==> src/rtl/pll_dyn_ctrl.sv <==
// pll_dyn_ctrl: rPLL dynamic divider reconfiguration and lock supervisor.
// All logic runs on the PLL reference clock. The rPLL instance lives outside
// this block; this block drives its RESET, FBDSEL and IDSEL inputs and
// qualifies its LOCK output.
//
//  state        | meaning
//  -------------+-------------------------------------------------------------
//  ST_RST       | PLL held in reset for RESET_CYCLES cycles, dividers applied
//  ST_WAIT_LOCK | reset released, waiting for lock_s with timeout
//  ST_STABLE    | lock_s seen, counting LOCK_STABLE consecutive lock cycles
//  ST_LOCKED    | qualified lock, requests accepted, lock loss triggers relock
//  ST_FAIL      | retries exhausted, PLL held in reset until a valid request
module pll_dyn_ctrl #(
   parameter int                        NUM_PROFILES    = 4,
   parameter logic [6*NUM_PROFILES-1:0] PROFILE_FBDIV   = {6'd3, 6'd2, 6'd1, 6'd0},
   parameter logic [6*NUM_PROFILES-1:0] PROFILE_IDIV    = {6'd1, 6'd1, 6'd1, 6'd0},
   parameter int                        DEFAULT_PROFILE = 1,
   parameter int                        RESET_CYCLES    = 16,
   parameter int                        LOCK_STABLE     = 64,
   parameter int                        LOCK_TIMEOUT    = 4096,
   parameter int                        MAX_RETRY       = 3
) (
   input  logic       clkin,
   input  logic       reset,
   input  logic       req_valid,
   input  logic [3:0] req_profile,
   output logic       req_ready,
   output logic       bad_req,
   input  logic       pll_lock,
   output logic       pll_reset,
   output logic [5:0] pll_fdiv,
   output logic [5:0] pll_idiv,
   output logic       locked,
   output logic       busy,
   output logic       error,
   output logic [3:0] active_profile
);

   localparam int RCW = $clog2(RESET_CYCLES + 1);
   localparam int TOW = $clog2(LOCK_TIMEOUT + 1);
   localparam int SCW = $clog2(LOCK_STABLE + 1);
   localparam int RTW = (MAX_RETRY < 1) ? 1 : $clog2(MAX_RETRY + 1);

   localparam logic [RCW-1:0] RC_LOAD  = RCW'(RESET_CYCLES - 1);
   localparam logic [TOW-1:0] TO_LOAD  = TOW'(LOCK_TIMEOUT - 1);
   localparam logic [SCW-1:0] SC_LOAD  = SCW'(LOCK_STABLE - 1);
   localparam logic [RTW-1:0] RT_MAX   = RTW'(MAX_RETRY);
   localparam logic [3:0]     DEF_PROF = 4'(DEFAULT_PROFILE);

   typedef enum logic [2:0] {
      ST_RST,
      ST_WAIT_LOCK,
      ST_STABLE,
      ST_LOCKED,
      ST_FAIL
   } state_t;

   state_t         r_state;
   logic           r_lock_meta;
   logic           r_lock_s;
   logic [RCW-1:0] r_rst_cnt;
   logic [TOW-1:0] r_timer;
   logic [SCW-1:0] r_stable_cnt;
   logic [RTW-1:0] r_retry;
   logic           w_req_in_range;

   // The rPLL dynamic select inputs are inverted: it expects 63 - SEL.
   function automatic logic [5:0] f_fdiv(input logic [3:0] idx);
      return 6'd63 - PROFILE_FBDIV[6*idx +: 6];
   endfunction

   function automatic logic [5:0] f_idiv(input logic [3:0] idx);
      return 6'd63 - PROFILE_IDIV[6*idx +: 6];
   endfunction

   // Range check of the requested profile index.
   always_comb begin
      w_req_in_range = ({1'b0, req_profile} < 5'(NUM_PROFILES));
   end

   // Lock synchroniser, sequencing FSM, timers and registered outputs.
   always_ff @(posedge clkin) begin
      if (reset) begin
         r_state        <= ST_RST;
         r_lock_meta    <= 1'b0;
         r_lock_s       <= 1'b0;
         r_rst_cnt      <= RC_LOAD;
         r_timer        <= TO_LOAD;
         r_stable_cnt   <= SC_LOAD;
         r_retry        <= '0;
         pll_reset      <= 1'b1;
         pll_fdiv       <= f_fdiv(DEF_PROF);
         pll_idiv       <= f_idiv(DEF_PROF);
         active_profile <= DEF_PROF;
         locked         <= 1'b0;
         busy           <= 1'b1;
         error          <= 1'b0;
         req_ready      <= 1'b0;
         bad_req        <= 1'b0;
      end else begin
         r_lock_meta <= pll_lock;
         r_lock_s    <= r_lock_meta;
         bad_req     <= 1'b0;
         case (r_state)
            ST_RST: begin
               if (r_rst_cnt == '0) begin
                  r_state      <= ST_WAIT_LOCK;
                  pll_reset    <= 1'b0;
                  r_timer      <= TO_LOAD;
                  r_stable_cnt <= SC_LOAD;
               end else begin
                  r_rst_cnt <= r_rst_cnt - RCW'(1);
               end
            end
            ST_WAIT_LOCK: begin
               if (r_lock_s) begin
                  r_state      <= ST_STABLE;
                  r_stable_cnt <= SC_LOAD;
               end else if (r_timer == '0) begin
                  if (r_retry < RT_MAX) begin
                     r_retry   <= r_retry + RTW'(1);
                     r_state   <= ST_RST;
                     r_rst_cnt <= RC_LOAD;
                     pll_reset <= 1'b1;
                  end else begin
                     r_state   <= ST_FAIL;
                     pll_reset <= 1'b1;
                     error     <= 1'b1;
                     busy      <= 1'b0;
                     req_ready <= 1'b1;
                  end
               end else begin
                  r_timer <= r_timer - TOW'(1);
               end
            end
            ST_STABLE: begin
               // Timeout keeps running across lock glitches so a chattering
               // lock cannot postpone the timeout indefinitely.
               if (r_timer != '0) begin
                  r_timer <= r_timer - TOW'(1);
               end
               if (!r_lock_s) begin
                  r_state      <= ST_WAIT_LOCK;
                  r_stable_cnt <= SC_LOAD;
               end else if (r_stable_cnt == '0) begin
                  r_state   <= ST_LOCKED;
                  locked    <= 1'b1;
                  busy      <= 1'b0;
                  req_ready <= 1'b1;
                  r_retry   <= '0;
               end else begin
                  r_stable_cnt <= r_stable_cnt - SCW'(1);
               end
            end
            ST_LOCKED: begin
               // A valid request takes priority over a same-cycle lock loss.
               if (req_valid && w_req_in_range) begin
                  r_state        <= ST_RST;
                  r_rst_cnt      <= RC_LOAD;
                  r_retry        <= '0;
                  pll_reset      <= 1'b1;
                  pll_fdiv       <= f_fdiv(req_profile);
                  pll_idiv       <= f_idiv(req_profile);
                  active_profile <= req_profile;
                  locked         <= 1'b0;
                  busy           <= 1'b1;
                  req_ready      <= 1'b0;
               end else begin
                  if (req_valid) begin
                     bad_req <= 1'b1;
                  end
                  if (!r_lock_s) begin
                     r_state   <= ST_RST;
                     r_rst_cnt <= RC_LOAD;
                     r_retry   <= '0;
                     pll_reset <= 1'b1;
                     locked    <= 1'b0;
                     busy      <= 1'b1;
                     req_ready <= 1'b0;
                  end
               end
            end
            ST_FAIL: begin
               if (req_valid && w_req_in_range) begin
                  r_state        <= ST_RST;
                  r_rst_cnt      <= RC_LOAD;
                  r_retry        <= '0;
                  pll_reset      <= 1'b1;
                  pll_fdiv       <= f_fdiv(req_profile);
                  pll_idiv       <= f_idiv(req_profile);
                  active_profile <= req_profile;
                  error          <= 1'b0;
                  busy           <= 1'b1;
                  req_ready      <= 1'b0;
               end else if (req_valid) begin
                  bad_req <= 1'b1;
               end
            end
            default: begin
               r_state   <= ST_RST;
               r_rst_cnt <= RC_LOAD;
               pll_reset <= 1'b1;
            end
         endcase
      end
   end

endmodule

==> config.mk <==
export PLATFORM = ihp-sg13g2
export DESIGN_NAME = pll_dyn_ctrl
export DESIGN_NICKNAME = d
export VERILOG_FILES = /design/src/rtl/pll_dyn_ctrl.sv
export SDC_FILE = /design/constraint.sdc
export NUM_CORES = 1
export LEC_CHECK = 0
export BUFFER_PORTS_ARGS = -buffer_cell sg13g2_buf_1
export CAP_MARGIN = 20
export CORE_MARGIN = 18
export CORE_UTILIZATION = 59
export CTS_CLUSTER_DIAMETER = 80
export DETAILED_ROUTE_END_ITERATION = 8
export PLACE_DENSITY = 0.82
export SYNTH_ARGS = -nofsm -noshare
export SYNTH_HDL_FRONTEND = slang
export SYNTH_SLANG_ARGS = --single-unit
==> constraint.sdc <==
create_clock -name clkin -period 1.68 [get_ports clkin]
set_clock_uncertainty 0.2 [all_clocks]
set_input_delay 0.336 -clock clkin [delete_from_list [all_inputs] [get_ports clkin]]
set_output_delay 0.336 -clock clkin [all_outputs]
set_load 0.01 [all_outputs]
* Word-level counts from Yosys, hierarchy flattened
Index checks and enable logic that the tools add are counted.
** Cells by class
- Add/sub/neg operators :: 6
- Bitwise gates (word level) :: 2
- Multiply operators :: 1
- Order comparisons :: 2
- Equal/unequal tests :: 20
- Shift operators :: 2
- Reductions and logical operators :: 22
- Muxes and demuxes :: 62
** Operator list (number)
- $mux 13 :: 4
- $shiftx 24x8->6 const A :: 2
- $pmux 13 s3 :: 1
- $mux 5 :: 7
- $mux 7 :: 4
- $mux 3 :: 9
- $pmux 5 s5 :: 1
- $ne 2x2->1 const B :: 12
- $pmux 7 s3 :: 1
- $mux 1 :: 20
- $mux 2 :: 8
- $reduce_and 8->1 :: 2
- $pmux 3 s5 :: 1
- $reduce_and 5->1 :: 3
- $logic_not 13->1 :: 1
- $reduce_bool 13->1 :: 1
- $sub 13x1->13 const B :: 1
- $ne 3x3->1 const B :: 4
- $sub 6x6->6 const A :: 2
- $pmux 1 s4 :: 2
- $pmux 2 s4 :: 1
- $reduce_and 4->1 :: 2
- $logic_not 7->1 :: 1
- $reduce_and 7->1 :: 1
- 22 further kinds :: 26
** Word-level totals
- Register bits :: 54
- Input port bits :: 8

* Longest topological paths before layout
Gate-level depths: netlist of run 1.
- Word-level depth :: 5
- Depth in mapped cells :: 8
- Depth with buffers taken out :: 6

* Worst setup path before layout of run 1
No wires, ideal clock.
- Path kind :: reg2reg
- Start :: register r_stable_cnt[0]
- End :: register busy
- Arrival time :: 1.094 ns
- Clock period less this slack :: 1.412 ns
- Data required time :: 1.363 ns
- Setup slack :: 0.268 ns
- Cell stages (with the launch flop) :: 7
- Setup time :: 0.117 ns
- Path buffers :: 0
- Cell sequence :: dfrbpq_1 > or3_2 > nor4_2 > a221oi_1 > nor3_2 > nand4_1 > and2_1
** On the way
- Longest elaborated chain between the ends :: 3
** RTL lines
- from (decl) :: line 63 : logic [SCW-1:0] r_stable_cnt;
- from (signal assigned) :: line 152 : r_stable_cnt <= r_stable_cnt - SCW'(1);
- $logic_not 7->1 :: line 145 : end else if (r_stable_cnt == '0) begin
- $ne 2x2->1 (no source line)
- $reduce_and 8->1 (no source line)
- to (signal assigned) :: line 148 : busy <= 1'b0;
- to (signal assigned) :: line 166 : busy <= 1'b1;
- to (signal assigned) :: line 178 : busy <= 1'b1;
- to (decl) :: line 34 : output logic busy,
Every way passes these cells.
A chain may end at the register's enable or synchronous reset.

* Final worst setup path of run 1
Ends and elaborated chain as after synthesis.

==> results of run 1 <==
-- critical path, stage by stage, from the launching register on --
cell and delay (ns):
dfrbpq_1 0.22, or3_2 0.24, nor4_2 0.21, a221oi_1 0.14, nor3_2 0.19, nand4_1 0.17
and2_1 0.10
-- state kept, by name, indices dropped and copies added, names as in the netlist --
| signal | cells |
|---|---|
| req_ready | 1 |
| r_lock_meta | 1 |
| active_profile | 4 |
| busy | 1 |
| r_rst_cnt | 5 |
| bad_req | 1 |
| pll_idiv | 1 |
| pll_fdiv | 2 |
| r_stable_cnt | 7 |
| r_timer | 13 |
| pll_reset | 1 |
| r_lock_s | 1 |
| error | 1 |
| locked | 1 |
| r_state | 3 |
| r_retry | 2 |
-- power groups by stage --
stage | logic [mW] | clock network [mW] | registers, mW
floorplan | 0.182 | 0 | 1.44
global placement | 0.229 | 0 | 1.45
detailed placement | 0.233 | 0 | 1.45
CTS | 0.234 | 0.452 | 1.43
global route | 0.277 | 0.489 | 1.43
finish | 0.242 | 0.433 | 1.43
-- routing by layer --
metal | GRT usage, % | wire (um)
Metal5 | 0 | 18
Metal4 | 0 | 319
Metal3 | 11.7 | 3410
Metal2 | 19.4 | 4250
-- stage by stage --
stage,power (mW),cell area [um^2],instances
finish,2.11,5350,397
global route,2.20,5350,397
CTS,2.12,5320,394
detailed placement,1.68,5170,382
global placement,1.68,5170,382
floorplan,1.62,5060,360
-- repair_timing --
item                                    CTS  global route
setup buffers                             0             3
gates resized for setup                   0             1
endpoints found under the setup margin    0             5
-- cell type report --
class                           instances  share of cell area [%]
Clock buffer                            9                    2.44
Clock inverter                          3                   0.305
Inverter                               14                    1.46
Multi-Input combinational cell        226                    40.9
Sequential cell                        45                    41.2
Tie cell                               54                    7.33
Timing Repair Buffer                   46                    6.31
-- worst min path at each step --
stage                  end  cells after the start  slack (ns)
3_5_place_dp      r_lock_s                      1        0.05
4_1_cts        r_lock_meta                      2        0.04
3_3_place_gp      r_lock_s                      1        0.05
6_report       r_lock_meta                      2        0.05
2_1_floorplan     r_lock_s                      1        0.05
5_1_grt        r_lock_meta                      2        0.04
-- cells in the final DEF (no fill, tap or decap), types with 2 or more instances in the layout --
cell and n:
buf_4 9, nand2_1 30, nand3_1 13, nand2b_1 16, a21oi_2 2, dfrbpq_1 45
a21o_1 4, or3_2 2, nor3_2 2, nor4_2 3, nand4_1 2, nor2_1 18
tiehi 54, nand3b_1 8, or4_1 3, buf_1 44, a221oi_1 8, buf_2 2
inv_1 16, nor4_1 3, and2_1 10, a22oi_1 5, or2_1 7, or3_1 3
nor2b_1 10, nor3_1 6, o21ai_1 40, a21oi_1 26
-- cells by family (layout without fill, tap and decap cells) --
kind of cell / after synthesis / count (layout) / share of synthesized area [%]
flops: 45 / 45 / 47.2
buf+inv: 35 / 72 / 5.98
compound gates: 85 / 85 / 18.1
simple gates: 141 / 141 / 28.6
other cells: 1 / 54 / 0.155
==> results.yml, run 1 <==
synthesis:
  synth_top_flop_cell: "dfrbpq_1"
  ys_ff_latch: 45
  syn_area_um2: 4670
  yosysWarnings: 1
  synth_top_area_cell: "dfrbpq_1"
  seq_area_frac_synth_pct: 47.2
  ys_types: 33
  synth_area_leaders: "dfrbpq_1 (47%), o21ai_1 (7.8%), a21oi_1 (5.2%)"
  yosysMostFrequentCell: "dfrbpq_1"
  synth_top_area_share_pct: 47.2
  synthCells: 307
  ys_top_cells_by_count: "dfrbpq_1 (45), o21ai_1 (40), nand2_1 (30), a21oi_1 (27)"
  syn_avg_cell_area_um2: 15.2
min_path:
  hold_path.class: "in2reg"
  worstHoldStart: "pll_lock"
routing:
  wl_mm: 8.00
  drt-pass1-iter-count: 4
  ant_nets: 0
  remaining_drc_errors: 0
  drt_iter0_drc: 100
  vias_per_cell: 5.76
  routedWlPerCell_um: 20.1
  vias: 2287
timing:
  grt_setup_unrepaired: "no"
  max_freq_ghz: 0.633
  drv_slew: 0
  tns_ns: 0
  holdWs_ns: 0.0541
  slew_headroom_pct: 85.2
  hold_viol: 0
  fin_crit_sh_pct: 94.1
  drv_fanout: 0
  fin_ws_ns: 0.0991
  post-route-min-period_ns: 1.58
  setup_viol: 0
  tightest_slew_ns: 0.370
place:
  routabilityCongestion: 0.518
  pre_cts_slack_ns: 0.0937
  io_buffers: 20
  dp_hpwl_mm: 6.09
finish:
  fin_util_pct: 69.6
  drive_above_1_share_pct: 6.05
  antennaDiodeCount: 0
  seqCellArea_um2: 2200
  multi_input_area_um2: 2190
  syn2layout_area_growth_pct: 14.4
  nets: 404
  nFillCells: 394
power_and_ir_drop:
  power_density_nw_per_um2: 394
  seqPwrFrac_pct: 68.0
  p_int_mw: 1.70
  switching_share_pct: 19.4
  power_leakage_nw: 164
  p_comb_share_pct: 11.5
  ir_worst_vdd_mv: 3.78
  clockPowerShare_pct: 20.6
  switchingPower_mw: 0.408
clocking:
  hold_buffers: 0
  numCtsBuffers: 9
  htreeDepth: 3
  path_clk_slew_ns: 0.05
  cts_tree: "built"
  clk_path_buf_depth: 2
  root_buffer: "buf_4"
  clock_latency_ns: 0.23
  clock-sinks: 45
die:
  tap_cells: 0
  design.core.area_um2: 7680
  die_h_um: 125
  initial_utilization_pct: 60.8
  rows: 23
  dieArea_um2: 15600
  die_w_um: 125
  ios: 30
global_routing:
  grt_pass1_vias: 2331
  grt_usage_pct: 7.53
  grt_pass1_wl_mm: 13.5
  antenna_found_initial: 0
  grt-ovfl-total: 0
  grt_max_degree: 9
setup_path:
  crit_type: "reg2reg"
  crit_path_start: "r_stable_cnt[0]"
  reg2reg_slack_ns: 0.1
  crit_end: "busy"
  crit_arrival_ns: 1.50
  r2r-start: "r_stable_cnt[0]"
  r2r_end: "busy"
  reg2reg_depth: 6
  cp_max_fo: 6
  crit_required_ns: 1.60
  start_kind: "flip-flop"
  crit_path_end_kind: "flip-flop"
flow_run:
  maxCapViolCount: 0
status:
  status: "completed"
Power figures use the tool's default switching activity.
==> inputs of run 2 (changes only) <==
==> constraint.sdc (replaced) <==
create_clock -name clkin -period 1.64 [get_ports clkin]
set_clock_uncertainty 0.2 [all_clocks]
set_input_delay 0.328 -clock clkin [delete_from_list [all_inputs] [get_ports clkin]]
set_output_delay 0.328 -clock clkin [all_outputs]
set_load 0.01 [all_outputs]
==> run 2 against run 1 <==
Sequential cell count unchanged. Register-to-register slack about the same. Fmax up 1.8%. Worst setup slack worse by 0.012 ns. First-iteration DRC count up 61%. Combinational power up 5%. Via count up 2.9%. Routed wire length up 4.9%. Utilization up 0.40 points. Critical endpoint unchanged.
==> results.yml, run 2 (same netlist as run 1, synthesis figures left out) <==
timing:
  fin_crit_sh_pct: 94.7
  setup_viol: 0
  drv_slew: 0
  drv_fanout: 0
  tns_ns: 0
  tightest_slew_ns: 0.229
  post-route-min-period_ns: 1.55
  slew_headroom_pct: 90.9
  hold_viol: 0
  grt_setup_unrepaired: "no"
  holdWs_ns: 0.0454
  max_freq_ghz: 0.644
power_and_ir_drop:
  power_leakage_nw: 166
  power_density_nw_per_um2: 404
  power.total_mw: 2.17
  ir_worst_vdd_mv: 7.28
place:
  routabilityCongestion: 0.519
  dp_hpwl_mm: 6.54
  io_buffers: 20
min_path:
  holdPathEnd: "r_lock_meta"
  whs_path_depth: 2
  hold_path.class: "in2reg"
  worstHoldStart: "pll_lock"
die:
  die_w_um: 125
  die_h_um: 125
  initial_utilization_pct: 60.8
  design.core.area_um2: 7680
  tap_cells: 0
  dieArea_um2: 15600
  ios: 30
  rows: 23
routing:
  routedWlPerCell_um: 20.9
  ant_nets: 0
  vias_per_cell: 5.85
  wl_metal3_mm: 3.57
  vias: 2353
  dr_wl_metal4_um: 361
  top_layer_used: "Metal4"
  remaining_drc_errors: 0
  wl_mm: 8.39
  drt_iter0_drc: 161
  wl_metal2_mm: 4.46
  drt-pass1-iter-count: 4
clocking:
  clock-sinks: 45
  htreeDepth: 3
  path_clk_slew_ns: 0.05
  root_buffer: "buf_4"
  numCtsBuffers: 9
  clock_latency_ns: 0.23
  clk_path_buf_depth: 2
  cts_tree: "built"
setup_path:
  crit_required_ns: 1.56
  crit_arrival_ns: 1.47
  crit_chain: "or3_2, nor4_2, a221oi_1, nor3_2, nand4_1, and2_1"
  cp_max_fo: 6
  path_buf_inv: 0
  r2r_end: "busy"
  crit_type: "reg2reg"
  slowest_stage: "or3_2"
  slowest_delay_ns: 0.25
  start_kind: "flip-flop"
  r2r-start: "r_stable_cnt[0]"
  crit_path_end_kind: "flip-flop"
  cpLargestDelayFamily: "simple AND/OR/NAND/NOR gates"
  reg2reg_slack_ns: 0.09
  reg2reg_depth: 6
global_routing:
  antenna_found_initial: 0
  grt_pass1_wl_mm: 13.8
  grt_max_degree: 9
  grt_usage_pct: 7.73
  grt_pass1_vias: 2326
  grt-ovfl-total: 0
status:
  status: "completed"
finish:
  antennaDiodeCount: 0
  final_cell_mix: "tiehi (54), buf_1 (49), dfrbpq_1 (45)"
  syn2layout_area_growth_pct: 15.1
  largest_reg_flops: 13
  top_register: "r_timer"
  nets: 409
  drive_above_1_share_pct: 5.72
  reg_top3: "r_timer: 13 flops, r_stable_cnt: 7 flops, r_rst_cnt: 5 flops"
  mostFrequentLayoutCell: "tiehi"
flow_run:
  maxCapViolCount: 0
## run 2: where the power goes
group	switching [mW]	internal, mW
Sequential	0.0223	1.44
Combinational	0.163	0.0915
Clock	0.244	0.207
Total	0.429	1.74
## run 2: how the worst max path moves through the flow
| stage | start | endpoint | slack (ns) | cells past startpoint |
|---|---|---|---|---|
| 2_1_floorplan | r_stable_cnt[0] | busy | 0.23 | 6 |
| 3_3_place_gp | r_stable_cnt[0] | busy | 0.1 | 6 |
| 3_5_place_dp | r_stable_cnt[0] | busy | 0.08 | 6 |
| 4_1_cts | r_stable_cnt[0] | busy | 0.06 | 6 |
| 5_1_grt | r_state[0] | r_stable_cnt[3] | 0.004 | 7 |
| 6_report | r_stable_cnt[0] | busy | 0.09 | 6 |
## run 2: layout make-up
type / instances / area [um^2]
Timing Repair Buffer: 51 / 374
Inverter: 14 / 78.0
Clock buffer: 9 / 131
Multi-Input combinational cell: 226 / 2180
Fill cell: 374 / 2300
Clock inverter: 3 / 16.3
Sequential cell: 45 / 2200
Tie cell: 54 / 392
## run 2: timing repair
item | in CTS | in global routing
setup buffers | 0 | 1
hold buffers | 0 | 0
endpoints found under the setup margin | 0 | 3
gates resized for setup | 0 | 1
## run 2: metrics by stage
| stage | setup WS [ns] | instances | utilization [%] | cell area, um^2 |
|---|---|---|---|---|
| 3_5_place_dp | 0.0769 | 389 | 68.0 | 5220 |
| 6_report | 0.0868 | 402 | 70.0 | 5380 |
| 3_3_place_gp | 0.0986 | 389 | 68.0 | 5220 |
| 4_1_cts | 0.0563 | 401 | 69.9 | 5370 |
| 5_1_grt | 0.00366 | 402 | 70.0 | 5380 |
| 2_1_floorplan | 0.228 | 360 | - | 5060 |
## run 2: per-layer routing
layer | GRT usage, % | up-vias
Metal1 | - | 1239
Metal2 | 20.3 | 1048
Metal3 | 11.7 | 66
Metal4 | 0 | 0
Metal5 | 0 | -
==> inputs of run 3 (changes only) <==
--- a/config.mk
+++ b/config.mk
@@ -8,10 +8,11 @@
 export BUFFER_PORTS_ARGS = -buffer_cell sg13g2_buf_1
 export CAP_MARGIN = 20
 export CORE_MARGIN = 18
-export CORE_UTILIZATION = 59
+export CORE_UTILIZATION = 45
 export CTS_CLUSTER_DIAMETER = 80
 export DETAILED_ROUTE_END_ITERATION = 8
-export PLACE_DENSITY = 0.82
+export HOLD_SLACK_MARGIN = 0.12
+export PLACE_DENSITY = 0.68
 export SYNTH_ARGS = -nofsm -noshare
 export SYNTH_HDL_FRONTEND = slang
 export SYNTH_SLANG_ARGS = --single-unit
==> constraint.sdc (replaced) <==
create_clock -name clkin -period 1.4 [get_ports clkin]
set_clock_uncertainty 0.2 [all_clocks]
set_input_delay 0.28 -clock clkin [delete_from_list [all_inputs] [get_ports clkin]]
set_output_delay 0.28 -clock clkin [all_outputs]
set_load 0.01 [all_outputs]
==> run 3 against run 2 <==
The flow now finishes with violations (setup timing). Sequential share of layout area down 4.3 points. Fmax up 7.8%. First-iteration DRC count down 20%. Clock power up 18%. Hold slack better by 0.076 ns. Via count up 5.4%. Sequential power up 17%. Utilization down 9.6 points. Critical endpoint is now r_state[2]. Largest power group unchanged. Largest cell class is now multi-input gates. Design area up 12%.
==> results.yml, run 3 (same netlist as run 1, synthesis figures left out) <==
die:
  design.core.area_um2: 9950
  die_h_um: 138
  tap_cells: 0
  die_w_um: 138
  ios: 30
  rows: 26
  initial_utilization_pct: 46.9
  dieArea_um2: 19000
routing:
  dr_wl_metal4_um: 195
  top_layer_used: "Metal4"
  vias_per_cell: 5.37
  ant_nets: 0
  remaining_drc_errors: 0
  routedWlPerCell_um: 18.9
  wl_metal3_mm: 3.82
  drt-pass1-iter-count: 4
  drt_iter0_drc: 128
  wl_metal2_mm: 4.70
  vias: 2479
  wl_mm: 8.72
status:
  violations: "setup timing"
  status: "finished with violations"
global_routing:
  grt_usage_pct: 6.57
  grt_max_degree: 9
  antenna_found_initial: 0
  grt_pass1_wl_mm: 14.5
  grt-ovfl-total: 0
  grt_pass1_vias: 2538
timing:
  max_freq_ghz: 0.694
  setup_viol: 9
  fin_ws_ns: -0.0405
  tns_ns: -0.150
  grt_setup_unrepaired: "yes"
  fin_crit_sh_pct: 103
  drv_fanout: 0
  post-route-min-period_ns: 1.44
  drv_slew: 0
  hold_viol: 0
  slew_headroom_pct: 91.5
  tightest_slew_ns: 0.213
  holdWs_ns: 0.122
place:
  dp_hpwl_mm: 6.60
  dp.cells: 429
  io_buffers: 20
  place_area_um2: 5540
  routabilityCongestion: 0.520
flow_run:
  maxCapViolCount: 0
power_and_ir_drop:
  switching_share_pct: 20.1
  p_int_mw: 2.09
  power_density_nw_per_um2: 434
  clockPowerShare_pct: 20.4
  p_comb_share_pct: 14.1
  switchingPower_mw: 0.525
  power_leakage_nw: 272
  seqPwrFrac_pct: 65.5
  ir_worst_vdd_mv: 8.25
clocking:
  clk_path_buf_depth: 2
  clock_latency_ns: 0.23
  htreeDepth: 3
  cts_tree: "built"
  numCtsBuffers: 9
  path_clk_slew_ns: 0.05
  clock-sinks: 45
  root_buffer: "buf_4"
min_path:
  hold_path.class: "reg2reg"
  whs_path_depth: 2
  worstHoldStart: "active_profile[1]"
  holdPathEnd: "active_profile[1]"
setup_path:
  crit_chain: "nor4_2, and4_1, nand2b_1, a221oi_1, buf_2, nand3_1, a21oi_1"
  crit_path_end_kind: "flip-flop"
  slowest_delay_ns: 0.22
  crit_type: "reg2reg"
  r2r_end: "r_state[2]"
  reg2reg_slack_ns: -0.04
  crit_arrival_ns: 1.34
  crit_required_ns: 1.30
  slowest_stage: "and4_1"
  cp_max_fo: 4
  start_kind: "flip-flop"
  reg2reg_depth: 7
  r2r-start: "r_timer[0]"
finish:
  mostFrequentLayoutCell: "buf_1"
  syn2layout_area_growth_pct: 28.7
  reg_top3: "r_timer: 13 flops, r_stable_cnt: 7 flops, r_rst_cnt: 5 flops"
  final_cell_mix: "buf_1 (88), tiehi (54), dfrbpq_1 (42)"
  fin_cells: 462
  nets: 469
  top_register: "r_timer"
  largest_reg_flops: 13
  nFillCells: 557
  fin_area_um2: 6010
  fin_util_pct: 60.4
  drive_above_1_share_pct: 9.09
  antennaDiodeCount: 0
  seqCellArea_um2: 2210
  multi_input_area_um2: 2220
==> run 3: what timing repair did <==
item	4_1_cts	5_1_grt
setup buffers	5	3
pin swaps	17	18
endpoints found under the setup margin	19	34
resized for setup	4	10
endpoints found under the hold margin	14	0
hold buffers	13	0
gates cloned	0	0
==> run 3: area by class of cell <==
type	count	share of cell area, %
tie	54	6.52
timing repair buffer	111	16.1
inverter	14	1.30
clock inverter	3	0.271
multi-input combinational	226	36.9
clock buffer	9	2.17
sequential	45	36.7
==> run 3: per-stage QoR <==
stage / setup WS [ns] / power (mW)
final: -0.0405 / 2.61
after global routing: -0.173 / 2.73
after CTS: -0.0382 / 2.61
after detailed placement: -0.0937 / 2.06
after global placement: -0.0816 / 2.06
after floorplan: 0.00580 / 1.95
==> run 3: critical path, delay by kind of cell (launching register included) <==
kind | cells | cell delay (ns)
AO/OA/AOI/OAI | 2 | 0.23
AND/OR/NAND/NOR | 4 | 0.56
flip-flops | 1 | 0.19
buffers and inverters | 1 | 0.13
==> run 3: worst max path at each step <==
stage / start / endpoint / slack [ns] / cells past startpoint
2_1_floorplan: r_timer[7] / r_state[2] / 0.006 / 6
3_3_place_gp: r_timer[7] / r_state[2] / -0.08 / 6
3_5_place_dp: r_timer[7] / r_state[2] / -0.09 / 6
4_1_cts: r_timer[10] / r_state[2] / -0.04 / 7
5_1_grt: r_timer[0] / error / -0.17 / 7
6_report: r_timer[0] / r_state[2] / -0.04 / 7
==> run 3: power by group through the flow <==
stage / logic, mW / clock network, mW / registers, mW
3_3_place_gp: 0.332 / 0 / 1.73
5_1_grt: 0.410 / 0.607 / 1.71
3_5_place_dp: 0.334 / 0 / 1.73
4_1_cts: 0.351 / 0.553 / 1.71
2_1_floorplan: 0.218 / 0 / 1.73
6_report: 0.368 / 0.534 / 1.71
==> run 3: per-layer routing <==
metal | track usage, % | vias up
Metal1 | - | 1360
Metal2 | 16.9 | 1072
Metal3 | 10.2 | 47
Metal4 | 0 | 0
Metal5 | 0 | -
